===== config.mk =====
export PLATFORM = asap7
export DESIGN_NAME = ram_port_arbiter_flat
export DESIGN_NICKNAME = d
export VERILOG_FILES = /design/src/rtl/ram_port_arbiter_pkg.sv /design/src/rtl/ram_port_arbiter_if.sv /design/src/rtl/ram_port_arbiter_wait_ctr.sv /design/src/rtl/ram_port_arbiter.sv /design/src/flat_wrapper.sv
export SDC_FILE = /design/constraint.sdc
export NUM_CORES = 1
export LEC_CHECK = 0
export ABC_AREA = 1
export BUFFER_PORTS_ARGS = -buffer_cell BUFx2_ASAP7_75t_R
export CORE_ASPECT_RATIO = 2
export CORE_MARGIN = 1.5
export CORE_UTILIZATION = 35
export CORNER = BC
export CTS_CLUSTER_DIAMETER = 8
export DETAILED_ROUTE_END_ITERATION = 10
export PLACE_DENSITY = 0.66
export SETUP_SLACK_MARGIN = 40.0
export SLEW_MARGIN = 25
export SYNTH_ARGS = -nofsm -noshare
export SYNTH_HDL_FRONTEND = slang
export SYNTH_SLANG_ARGS = --single-unit

===== constraint.sdc =====
# times in ps, capacitances in fF
create_clock -name clk -period 240 [get_ports clk]
set_input_delay 0 -clock clk [delete_from_list [all_inputs] [get_ports clk]]
set_output_delay 0 -clock clk [all_outputs]
set_load 2 [all_outputs]

===== src/rtl/ram_port_arbiter_pkg.sv =====
// Shared types and constants for the data-RAM port arbiter.
// Latency: n/a (declarations only).
// Backpressure: n/a.
//
// Contents:
//   RAM_ADDR_W / RAM_DATA_W : geometry of the 128x8 single-port data RAM
//   DEFAULT_MAX_WAIT        : host wait cycles before the core is forced to stall
//   arb_state_t             : host read tracking FSM states
//   sat_inc16()             : 16-bit saturating increment used by the statistics counters
package ram_arb_pkg;

  localparam int RAM_ADDR_W       = 7;
  localparam int RAM_DATA_W       = 8;
  localparam int DEFAULT_MAX_WAIT = 8;

  typedef enum logic {
    IDLE    = 1'b0,
    RD_WAIT = 1'b1
  } arb_state_t;

  // Holds at all-ones instead of wrapping back to zero.
  function automatic logic [15:0] sat_inc16(input logic [15:0] v);
    return (v == 16'hFFFF) ? v : v + 16'd1;
  endfunction

endpackage


===== src/rtl/ram_port_arbiter_if.sv =====
// Bundle of the core, host and RAM-macro signals around the RAM port arbiter.
// Latency: n/a (wiring only).
// Backpressure: host holds its request fields until it samples host_gnt; core obeys cpu_stall.
//
// Signal groups:
//   core : cpu_sel, cpu_we, cpu_addr, cpu_wdata -> arbiter; cpu_rdata, cpu_stall <- arbiter
//   host : host_req, host_we, host_addr, host_wdata -> arbiter;
//          host_gnt, host_rvalid, host_rdata <- arbiter
//   ram  : ram_addr, ram_we, ram_din <- arbiter; ram_dout -> arbiter
// Modports:
//   slave  : the arbiter's view
//   master : the surrounding core / host / RAM view
interface ram_arb_if #(
  parameter int ADDR_W = ram_arb_pkg::RAM_ADDR_W,
  parameter int DATA_W = ram_arb_pkg::RAM_DATA_W
);

  logic              cpu_sel;
  logic              cpu_we;
  logic [ADDR_W-1:0] cpu_addr;
  logic [DATA_W-1:0] cpu_wdata;
  logic [DATA_W-1:0] cpu_rdata;
  logic              cpu_stall;

  logic              host_req;
  logic              host_we;
  logic [ADDR_W-1:0] host_addr;
  logic [DATA_W-1:0] host_wdata;
  logic              host_gnt;
  logic              host_rvalid;
  logic [DATA_W-1:0] host_rdata;

  logic [ADDR_W-1:0] ram_addr;
  logic              ram_we;
  logic [DATA_W-1:0] ram_din;
  logic [DATA_W-1:0] ram_dout;

  modport slave (
    input  cpu_sel, cpu_we, cpu_addr, cpu_wdata,
    output cpu_rdata, cpu_stall,
    input  host_req, host_we, host_addr, host_wdata,
    output host_gnt, host_rvalid, host_rdata,
    output ram_addr, ram_we, ram_din,
    input  ram_dout
  );

  modport master (
    output cpu_sel, cpu_we, cpu_addr, cpu_wdata,
    input  cpu_rdata, cpu_stall,
    output host_req, host_we, host_addr, host_wdata,
    input  host_gnt, host_rvalid, host_rdata,
    input  ram_addr, ram_we, ram_din,
    output ram_dout
  );

endinterface


===== src/rtl/ram_port_arbiter_wait_ctr.sv =====
// Starvation counter: counts cycles a host request has waited without a grant.
// Latency: force_ok_o is registered-state based, valid in the cycle after the count reaches MAX_WAIT.
// Backpressure: none; it only observes host_req/host_gnt.
//
// Ports:
//   clk, reset  : clock, synchronous active-high reset (count cleared)
//   host_req_i  : host request pending this cycle
//   host_gnt_i  : host granted this cycle (clears the count)
//   force_ok_o  : the host has waited MAX_WAIT cycles; the core may be stalled for it
module ram_arb_wait_ctr
  import ram_arb_pkg::*;
#(
  parameter int MAX_WAIT = DEFAULT_MAX_WAIT
) (
  input  logic clk,
  input  logic reset,
  input  logic host_req_i,
  input  logic host_gnt_i,
  output logic force_ok_o
);

  // Wide enough to hold MAX_WAIT itself; a zero MAX_WAIT still gets one bit.
  localparam int CNT_W = (MAX_WAIT < 1) ? 1 : $clog2(MAX_WAIT + 1);
  localparam logic [CNT_W-1:0] MAX_CNT = CNT_W'(MAX_WAIT);

  logic [CNT_W-1:0] cnt_q;
  logic [CNT_W-1:0] cnt_d;

  always_comb begin
    cnt_d = cnt_q;
    if (host_gnt_i || !host_req_i) begin
      cnt_d = '0;
    end else if (cnt_q < MAX_CNT) begin
      cnt_d = cnt_q + CNT_W'(1);
    end
  end

  always_ff @(posedge clk) begin
    if (reset) begin
      cnt_q <= '0;
    end else begin
      cnt_q <= cnt_d;
    end
  end

  // MAX_WAIT of zero means the core is never forced to give way.
  assign force_ok_o = (MAX_WAIT != 0) && (cnt_q >= MAX_CNT);

endmodule


===== src/rtl/ram_port_arbiter.sv =====
// Shares the single-port data RAM between the CPU core (priority) and a host requester.
// Latency: host write/grant same cycle as request when free; host read data valid gnt + 2 cycles.
// Backpressure: host waits for host_gnt; core is stalled for one cycle when the host has starved.
//
// Ports:
//   clk, reset           : clock, synchronous active-high reset
//   bus (ram_arb_if)     : core request/stall, host request/grant/read-return, RAM macro pins
//   stat_host_grants     : (RAM_ARB_STATS_EN only) saturating count of host grants
//   stat_cpu_stalls      : (RAM_ARB_STATS_EN only) saturating count of forced core stalls
// Build option: define RAM_ARB_STATS_EN to add the two statistics outputs; without it
// the ports and counters are absent and behaviour is otherwise identical.
module ram_port_arbiter
  import ram_arb_pkg::*;
#(
  parameter int ADDR_W   = RAM_ADDR_W,
  parameter int DATA_W   = RAM_DATA_W,
  parameter int MAX_WAIT = DEFAULT_MAX_WAIT
) (
  input  logic        clk,
  input  logic        reset,
`ifdef RAM_ARB_STATS_EN
  output logic [15:0] stat_host_grants,
  output logic [15:0] stat_cpu_stalls,
`endif
  ram_arb_if.slave    bus
);

  arb_state_t        state_q;
  arb_state_t        state_d;
  logic              host_rvalid_q;
  logic              host_rvalid_d;
  logic [DATA_W-1:0] host_rdata_q;
  logic [DATA_W-1:0] host_rdata_d;

  logic              force_ok;
  logic              force_stall;
  logic              in_rd_wait;
  logic              host_gnt_c;
  logic              cpu_stall_c;
  logic [ADDR_W-1:0] ram_addr_c;
  logic              ram_we_c;
  logic [DATA_W-1:0] ram_din_c;

  ram_arb_wait_ctr #(
    .MAX_WAIT (MAX_WAIT)
  ) u_wait_ctr (
    .clk        (clk),
    .reset      (reset),
    .host_req_i (bus.host_req),
    .host_gnt_i (host_gnt_c),
    .force_ok_o (force_ok)
  );

  assign in_rd_wait = (state_q == RD_WAIT);

  // A forced stall is pointless while a read is outstanding, since the host
  // could not be granted anyway; keep it off so the core is not held for nothing.
  assign force_stall = bus.host_req && force_ok && !in_rd_wait && !reset;

  // Per-cycle ownership of the RAM port. Host is never granted during reset.
  always_comb begin
    ram_addr_c  = bus.cpu_addr;
    ram_we_c    = 1'b0;
    ram_din_c   = bus.cpu_wdata;
    host_gnt_c  = 1'b0;
    cpu_stall_c = 1'b0;
    if (bus.cpu_sel && !force_stall) begin
      ram_we_c = bus.cpu_we;
    end else if (bus.host_req && !in_rd_wait && !reset) begin
      ram_addr_c  = bus.host_addr;
      ram_we_c    = bus.host_we;
      ram_din_c   = bus.host_wdata;
      host_gnt_c  = 1'b1;
      // Only reachable with cpu_sel high when the stall was forced.
      cpu_stall_c = bus.cpu_sel;
    end
  end

  // Read tracking: the RAM returns data one cycle after the address, so the
  // capture happens at the end of the single RD_WAIT cycle. Core traffic in
  // RD_WAIT only changes what ram_dout shows in the following cycle.
  always_comb begin
    state_d       = state_q;
    host_rvalid_d = 1'b0;
    host_rdata_d  = host_rdata_q;
    case (state_q)
      IDLE: begin
        if (host_gnt_c && !bus.host_we) begin
          state_d = RD_WAIT;
        end
      end
      RD_WAIT: begin
        state_d       = IDLE;
        host_rvalid_d = 1'b1;
        host_rdata_d  = bus.ram_dout;
      end
      default: begin
        state_d = IDLE;
      end
    endcase
  end

  always_ff @(posedge clk) begin
    if (reset) begin
      state_q       <= IDLE;
      host_rvalid_q <= 1'b0;
      host_rdata_q  <= '0;
    end else begin
      state_q       <= state_d;
      host_rvalid_q <= host_rvalid_d;
      host_rdata_q  <= host_rdata_d;
    end
  end

  assign bus.ram_addr    = ram_addr_c;
  assign bus.ram_we      = ram_we_c;
  assign bus.ram_din     = ram_din_c;
  assign bus.host_gnt    = host_gnt_c;
  assign bus.cpu_stall   = cpu_stall_c;
  assign bus.host_rvalid = host_rvalid_q;
  assign bus.host_rdata  = host_rdata_q;
  // Core read data comes straight from the macro; no extra pipeline stage.
  assign bus.cpu_rdata   = bus.ram_dout;

`ifdef RAM_ARB_STATS_EN
  logic [15:0] stat_gnt_q;
  logic [15:0] stat_gnt_d;
  logic [15:0] stat_stall_q;
  logic [15:0] stat_stall_d;

  always_comb begin
    stat_gnt_d   = stat_gnt_q;
    stat_stall_d = stat_stall_q;
    if (host_gnt_c) begin
      stat_gnt_d = sat_inc16(stat_gnt_q);
    end
    if (cpu_stall_c) begin
      stat_stall_d = sat_inc16(stat_stall_q);
    end
  end

  always_ff @(posedge clk) begin
    if (reset) begin
      stat_gnt_q   <= '0;
      stat_stall_q <= '0;
    end else begin
      stat_gnt_q   <= stat_gnt_d;
      stat_stall_q <= stat_stall_d;
    end
  end

  assign stat_host_grants = stat_gnt_q;
  assign stat_cpu_stalls  = stat_stall_q;
`endif

endmodule

===== src/flat_wrapper.sv =====
// flat-port wrapper written by rule: the top's interface ports become plain ports
module ram_port_arbiter_flat import ram_arb_pkg::*;
#(
  parameter int ADDR_W   = RAM_ADDR_W,
  parameter int DATA_W   = RAM_DATA_W,
  parameter int MAX_WAIT = DEFAULT_MAX_WAIT
)
  (clk, reset, bus_cpu_sel, bus_cpu_we, bus_cpu_addr, bus_cpu_wdata, bus_cpu_rdata, bus_cpu_stall, bus_host_req, bus_host_we, bus_host_addr, bus_host_wdata, bus_host_gnt, bus_host_rvalid, bus_host_rdata, bus_ram_addr, bus_ram_we, bus_ram_din, bus_ram_dout);
  ram_arb_if #(.ADDR_W(ADDR_W), .DATA_W(DATA_W)) bus_i ();
  input  logic clk;
  input  logic reset;
  input wire logic [$bits(bus_i.cpu_sel)-1:0] bus_cpu_sel;
  input wire logic [$bits(bus_i.cpu_we)-1:0] bus_cpu_we;
  input wire logic [$bits(bus_i.cpu_addr)-1:0] bus_cpu_addr;
  input wire logic [$bits(bus_i.cpu_wdata)-1:0] bus_cpu_wdata;
  output wire logic [$bits(bus_i.cpu_rdata)-1:0] bus_cpu_rdata;
  output wire logic [$bits(bus_i.cpu_stall)-1:0] bus_cpu_stall;
  input wire logic [$bits(bus_i.host_req)-1:0] bus_host_req;
  input wire logic [$bits(bus_i.host_we)-1:0] bus_host_we;
  input wire logic [$bits(bus_i.host_addr)-1:0] bus_host_addr;
  input wire logic [$bits(bus_i.host_wdata)-1:0] bus_host_wdata;
  output wire logic [$bits(bus_i.host_gnt)-1:0] bus_host_gnt;
  output wire logic [$bits(bus_i.host_rvalid)-1:0] bus_host_rvalid;
  output wire logic [$bits(bus_i.host_rdata)-1:0] bus_host_rdata;
  output wire logic [$bits(bus_i.ram_addr)-1:0] bus_ram_addr;
  output wire logic [$bits(bus_i.ram_we)-1:0] bus_ram_we;
  output wire logic [$bits(bus_i.ram_din)-1:0] bus_ram_din;
  input wire logic [$bits(bus_i.ram_dout)-1:0] bus_ram_dout;
  assign bus_i.cpu_sel = bus_cpu_sel;
  assign bus_i.cpu_we = bus_cpu_we;
  assign bus_i.cpu_addr = bus_cpu_addr;
  assign bus_i.cpu_wdata = bus_cpu_wdata;
  assign bus_cpu_rdata = bus_i.cpu_rdata;
  assign bus_cpu_stall = bus_i.cpu_stall;
  assign bus_i.host_req = bus_host_req;
  assign bus_i.host_we = bus_host_we;
  assign bus_i.host_addr = bus_host_addr;
  assign bus_i.host_wdata = bus_host_wdata;
  assign bus_host_gnt = bus_i.host_gnt;
  assign bus_host_rvalid = bus_i.host_rvalid;
  assign bus_host_rdata = bus_i.host_rdata;
  assign bus_ram_addr = bus_i.ram_addr;
  assign bus_ram_we = bus_i.ram_we;
  assign bus_ram_din = bus_i.ram_din;
  assign bus_i.ram_dout = bus_ram_dout;
  ram_port_arbiter #(.ADDR_W(ADDR_W), .DATA_W(DATA_W), .MAX_WAIT(MAX_WAIT)) u_core (.clk(clk), .reset(reset), .bus(bus_i));
endmodule

==> key figures, run 1 <==
Pwr
  • Sequential share of power: 38.8%
  • Sw frac: 32.2%
  • P_sw: 76.0 uW
  • Lkg Pwr: 0.0143 uW
  • Power per cell area: 9180 nW/um^2
  • Part of the power in the clock network: 24.1%
  • Combinational power share: 37.0%
  • Internal power: 160 uW
  • VDD IR-drop max: 2.73 mV

Timing
  • Rel. slew slack: 84.5%
  • Max Slew Vio Count: 0
  • Clock Skews: 2.19 ps
  • Measured slew at the worst slew-check pin: 49.8 ps
  • Hold WS: 1.74 ps
  • Final period util: 77.9%
  • Hold Fails Final Rpt: 0
  • Final setup viols: 0
  • Setup tns final: 0 ps
  • Min Tclk post-route: 187 ps
  • FMAX: 5.35 GHz
  • RSZ-0062 raised after global routing: no

Final layout
  • Fill cell count: 245
  • Register area: 4.08 um^2
  • Fin nets: 256
  • Layout cell share with drive strength beyond 1: 65.9%
  • ANT cells: 0
  • Area of the multi-input gates: 10.9 um^2
  • Area Overhead vs Synth: 49.7%

Yosys
  • Post-synthesis cell area: 17.1 um^2
  • Distinct cell type count after synthesis: 20
  • Synth warnings: 1
  • Seq/Total Area, Yosys: 23.8%
  • Mapped Cells: 120
  • Synthesized flop and latch total: 14
  • Post-Syn Nets: 164
  • Mean area per synthesized cell: 0.143 um^2

Placed design
  • Input/output buffers: 78
  • GP Congestion: 0.533
  • Final HPWL DP: 376 um

Setup path
  • CP startpoint kind: flop
  • Crit-path max FO: 16
  • CP endpoint kind: output port
  • WP data arrival: 187 ps
  • Crit Path Class: flop to output port
  • Critical Path RT: 240 ps

Global route
  • Largest net degree at the start of global routing: 20
  • Aggregate global-route resource usage: 5.33%
  • Vias in the first global route: 1434
  • First-pass GRT wire length: 691 um
  • Remaining Overflow, GRT: 0

CTS
  • CTS sink count: 14
  • Num CTS Buffers: 3
  • # resized after CTS: 0
  • Clk Latency, worst-skew pair: 32 ps
  • CTS max path bufs: 2
  • Clk slew on worst S/H paths: 19 ps
  • CTS tree: built
  • H-tree levels: 1
  • Root buf cell: BUFx2

Drt
  • Detail Route M4 WL: 93 um
  • Highest metal used: M5
  • Antenna-violating nets left: 0
  • Via/cell ratio: 4.83
  • Total routed wirelength: 450 um
  • Detailed Routing Iterations Pass 1: 2
  • DRC Markers: 0
  • Via Count: 1366
  • Average wire per standard cell: 1.59 um
  • DR iter-0 viols: 8
  • M3 routed WL: 191 um
  • M2 WL: 155 um

Run
  • Max-cap violations: 0

Floorplan
  • Die W: 7.95 um
  • Die height: 12.9 um
  • Std-Cell Rows: 36
  • Placeable Area: 47.8 um^2
  • Die area: 103 um^2
  • # IOs: 79
  • Initial Util: 35.9%

Run status
  • Status: finished, final reports clean

Hold path
  • Worst Hold Class: input pin to flop
## through the flow
| step | std cells | instance area, um^2 | utilization, % | power [uW] | setup WS (ps) |
|---|---|---|---|---|---|
| 2_1_floorplan | 120 | 17.1 | - | 143 | 92.0 |
| 3_3_place_gp | 259 | 23.9 | 50.0 | 175 | 71.2 |
| 3_5_place_dp | 259 | 23.9 | 50.0 | 176 | 68.2 |
| 4_1_cts | 283 | 25.7 | 53.8 | 236 | 52.5 |
| 5_1_grt | 283 | 25.7 | 53.8 | 242 | 45.9 |
| 6_report | 283 | 25.7 | 53.8 | 236 | 53.0 |
## critical path: stages (launching register included)
cell and delay (ps):
DFFHQNx1 51, NAND3x2 19, AOI21x1 12, BUFx6f 25, NOR2x1 14, NOR2x1 8
BUFx2 17
## power by group through the flow
stage,registers [uW],logic [uW],clock network (uW)
floorplan,94.9,48.6,0
detailed placement,95.0,80.8,0
global placement,94.9,80.4,0
global route,91.6,91.4,59.2
finish,91.5,87.3,56.8
CTS,91.6,88.0,56.7
## kinds of logic after synthesis
family	count (synthesis)	synth area share, %
compound gates	26	23.5
xor+xnor	2	1.87
buf+inv	30	12.6
flops	14	23.8
simple gates	48	38.3
## cells in the mapped netlist, drive strengths merged
cell    count  area share (%)
NOR2       33              26
AOI211     15              15
BUF        15             8.6
INV        15             4.0
DFFHQN     14              24
AO22        8             6.1
NAND2       5             3.2
NAND3       4             4.5
NOR3        4             3.7
AOI21       2             1.4
AND2        1            0.51
AND4        1            0.60
OAI21       1            0.68
XNOR2       1            0.94
XOR2        1            0.94
## cell type report
cell class                 instances  share of cell area [%]
inverter                          15                    2.67
tap                               72                    8.18
clock buffer                       4                    1.31
timing repair buffer             102                    29.5
multi-input combinational         76                    42.5
sequential                        14                    15.9
## layout by cell type, fill, tap and decap left out
cell type,Yosys,layout
BUFx3,0,4
AO22x1,8,8
AOI21x1,2,2
NAND2x1,3,3
XOR2x2,1,1
AOI211x1,15,15
XNOR2x2,1,1
NAND3x2,1,1
OAI21x1,1,1
AND2x2,1,1
AND4x1,1,1
BUFx6f,0,1
NOR2x2,26,26
NAND3x1,3,3
INVx1,14,14
NOR3x1,4,4
BUFx4f,0,1
BUFx2,13,100
NAND2x2,2,2
DFFHQNx1,14,14
NOR2x1,7,7
INVx3,1,1
## worst paths after layout
kind / from / endpoint / slack, ps / depth (start not counted)
worst max-delay path: u_core.in_rd_wait / bus_ram_din[7] / 53 / 6
worst min-delay path: reset / u_core.bus.host_rvalid / 2 / 3
worst max register to register: u_core.u_wait_ctr.cnt_q[3] / u_core.u_wait_ctr.cnt_q[1] / 94 / 4
worst min register to register: u_core.bus.host_rdata[1] / u_core.bus.host_rdata[1] / 44 / 2
## registers in the layout, indices dropped and copies added, names as in the netlist
name and count:
u_core.u_wait_ctr.cnt_q 4, u_core.bus.host_rvalid 1, u_core.in_rd_wait 1, u_core.bus.host_rdata 8
## timing repair
action                                  4_1_cts  5_1_grt
setup buffers                                 1        0
hold buffers                                 19        0
endpoints found under the hold margin        10        0
endpoints found under the setup margin       15        0
## metal layers
metal	GRT usage, %	up-vias
M7	0	-
M6	0	0
M5	1.50	0
M4	3.97	13
M3	10.3	98
M2	10.4	686
M1	-	569
(Power assumes the default switching activity.)
==> inputs of run 2 (changes only) <==
Clock period 240 ps to 194 ps, I/O delays scaled along.
==> key figures, run 2 (same netlist as run 1, synthesis figures left out) <==
Run
  • Max-cap violations: 0

Run status
  • Status: finished, final reports clean

Floorplan
  • Die area: 103 um^2
  • Std-Cell Rows: 36
  • # IOs: 79
  • Die W: 7.95 um
  • Die height: 12.9 um
  • Initial Util: 35.9%
  • Placeable Area: 47.8 um^2

Timing
  • Max Slew Vio Count: 0
  • Final setup viols: 0
  • Setup tns final: 0 ps
  • Measured slew at the worst slew-check pin: 43.8 ps
  • Clock Skews: 1.70 ps
  • FMAX: 5.76 GHz
  • Hold Fails Final Rpt: 0
  • RSZ-0062 raised after global routing: yes
  • Final period util: 89.4%
  • Min Tclk post-route: 173 ps
  • Rel. slew slack: 86.3%

Final layout
  • Area Overhead vs Synth: 61.4%
  • Commonest non-fill, non-tap cell in the layout: BUFx2
  • Final instance count without filler cells: 293
  • Fin nets: 266
  • Layout cell share with drive strength beyond 1: 70.1%
  • Final Cell Area: 27.7 um^2
  • Largest register FFs: 8
  • Most frequent cells in the layout: BUFx2, NOR2x2, BUFx3
  • ANT cells: 0

Hold path
  • Worst Hold Class: input pin to flop
  • Hold_sp: reset
  • Hold Crit Depth: 3
  • Min-Delay Endpoint: u_core.bus.host_rvalid

CTS
  • Num CTS Buffers: 3
  • Clk slew on worst S/H paths: 18 ps
  • Clk Latency, worst-skew pair: 31 ps
  • CTS sink count: 14
  • CTS max path bufs: 2
  • Root buf cell: BUFx2
  • CTS tree: built
  • H-tree levels: 1

Drt
  • Total routed wirelength: 477 um
  • Detailed Routing Iterations Pass 1: 2
  • Via/cell ratio: 4.87
  • DRC Markers: 0
  • Antenna-violating nets left: 0
  • Average wire per standard cell: 1.63 um
  • Via Count: 1427
  • DR iter-0 viols: 7

Setup path
  • Worst-case reg-to-reg path depth: 7
  • Crit Path Class: flop to output port
  • Crit-path max FO: 8
  • Register-to-register setup slack: 48 ps
  • CP endpoint kind: output port
  • WP data arrival: 173 ps
  • Crit path cell chain: NAND3x2, AOI21x1, BUFx10, NOR2x2, NOR2x2, BUFx3
  • CP startpoint kind: flop
  • Slowest-stage cell, CP: DFFHQNx2
  • Worst path max stage delay: 50 ps
  • Critical Path RT: 194 ps
  • Critical Path Most Common Cell: NOR2x2
  • Crit Reg-Reg Endpoint: u_core.bus.host_rdata[4]
  • CP Buf/Inv Count: 2
  • CP top delay family: flip-flops
  • Reg2Reg Launch Point: u_core.in_rd_wait

Placed design
  • Post-DP Area: 24.0 um^2
  • Input/output buffers: 78
  • GP Congestion: 0.528
  • Placed cell count: 261
  • Final HPWL DP: 386 um

Pwr
  • Power per cell area: 11000 nW/um^2
  • VDD IR-drop max: 3.38 mV
  • Lkg Pwr: 0.0171 uW

Global route
  • Remaining Overflow, GRT: 0
  • Aggregate global-route resource usage: 5.81%
  • Largest net degree at the start of global routing: 18
  • Vias in the first global route: 1475
  • First-pass GRT wire length: 743 um
==> run 2: cell types whose count changed in the layout (fill, tap and decap cells not counted), moves of 2 or more <==
cell,before,now
BUFx2,100,84
BUFx3,4,20
BUFx6f,1,10
NOR2x1,7,4
NOR2x2,26,29
DFFHQNx1,14,12
DFFHQNx2,0,2
==> run 2: layout make-up <==
type | instances | area (um^2)
inverters | 15 | 0.729
repair buffers | 112 | 9.32
clock buffers | 4 | 0.335
multi-input cells | 76 | 11.1
flip-flops and latches | 14 | 4.11
well taps | 72 | 2.10
fillers | 234 | 20.1
==> run 2: power by group <==
| part | leakage (uW) | switching, uW | internal (uW) |
|---|---|---|---|
| Combinational | 0.0145 | 59.0 | 63.4 |
| Sequential | 0.00239 | 1.63 | 112 |
| Clock | 0.000217 | 35.2 | 33.2 |
| Total | 0.0171 | 95.8 | 208 |
==> run 2: what timing repair did <==
action,CTS,global route
setup endpoints to repair,18,18
pin swaps,12,6
endpoints found under the hold margin,10,0
gates cloned,1,0
hold buffers,19,0
resized for setup,29,9
setup buffers,4,4
==> run 2: worst reg2reg max path, delay by kind of cell, from the launching register on <==
kind | cells | stage delay (ps)
AO/OA/AOI/OAI | 1 | 21
buffers and inverters | 5 | 67
flip-flops | 1 | 50
AND/OR/NAND/NOR | 1 | 8
==> run 2: metal layers <==
metal  GRT usage, %  vias up  wire length [um]
M7                0        -                 0
M6                0        0                 0
M5             1.66        0                11
M4             4.56       17                97
M3             11.7       94               219
M2             10.6      727               148
M1                -      589                 -
==> run 2: stage by stage <==
stage | setup slack (ps) | hold slack [ps] | power, uW | utilization, %
after floorplan | 46.0 | 3.51 | 177 | -
after global placement | 49.0 | 17.0 | 218 | 50.3
after detailed placement | 46.0 | 17.2 | 218 | 50.3
after CTS | 19.7 | 2.31 | 303 | 56.6
after global routing | 10.7 | 1.68 | 315 | 57.9
final | 20.5 | 3.49 | 304 | 57.9
==> run 2: worst max path at each step <==
stage                                     from           endpoint  slack, ps  cells after the start
detailed placement           u_core.in_rd_wait     bus_ram_din[7]         46                      6
floorplan                    u_core.in_rd_wait  u_core.in_rd_wait         46                      4
global placement             u_core.in_rd_wait    bus_ram_addr[1]         49                      6
finish                       u_core.in_rd_wait     bus_ram_din[6]         21                      6
CTS                 u_core.u_wait_ctr.cnt_q[3]     bus_ram_din[6]         20                      5
global route                 u_core.in_rd_wait     bus_ram_din[7]         11                      6
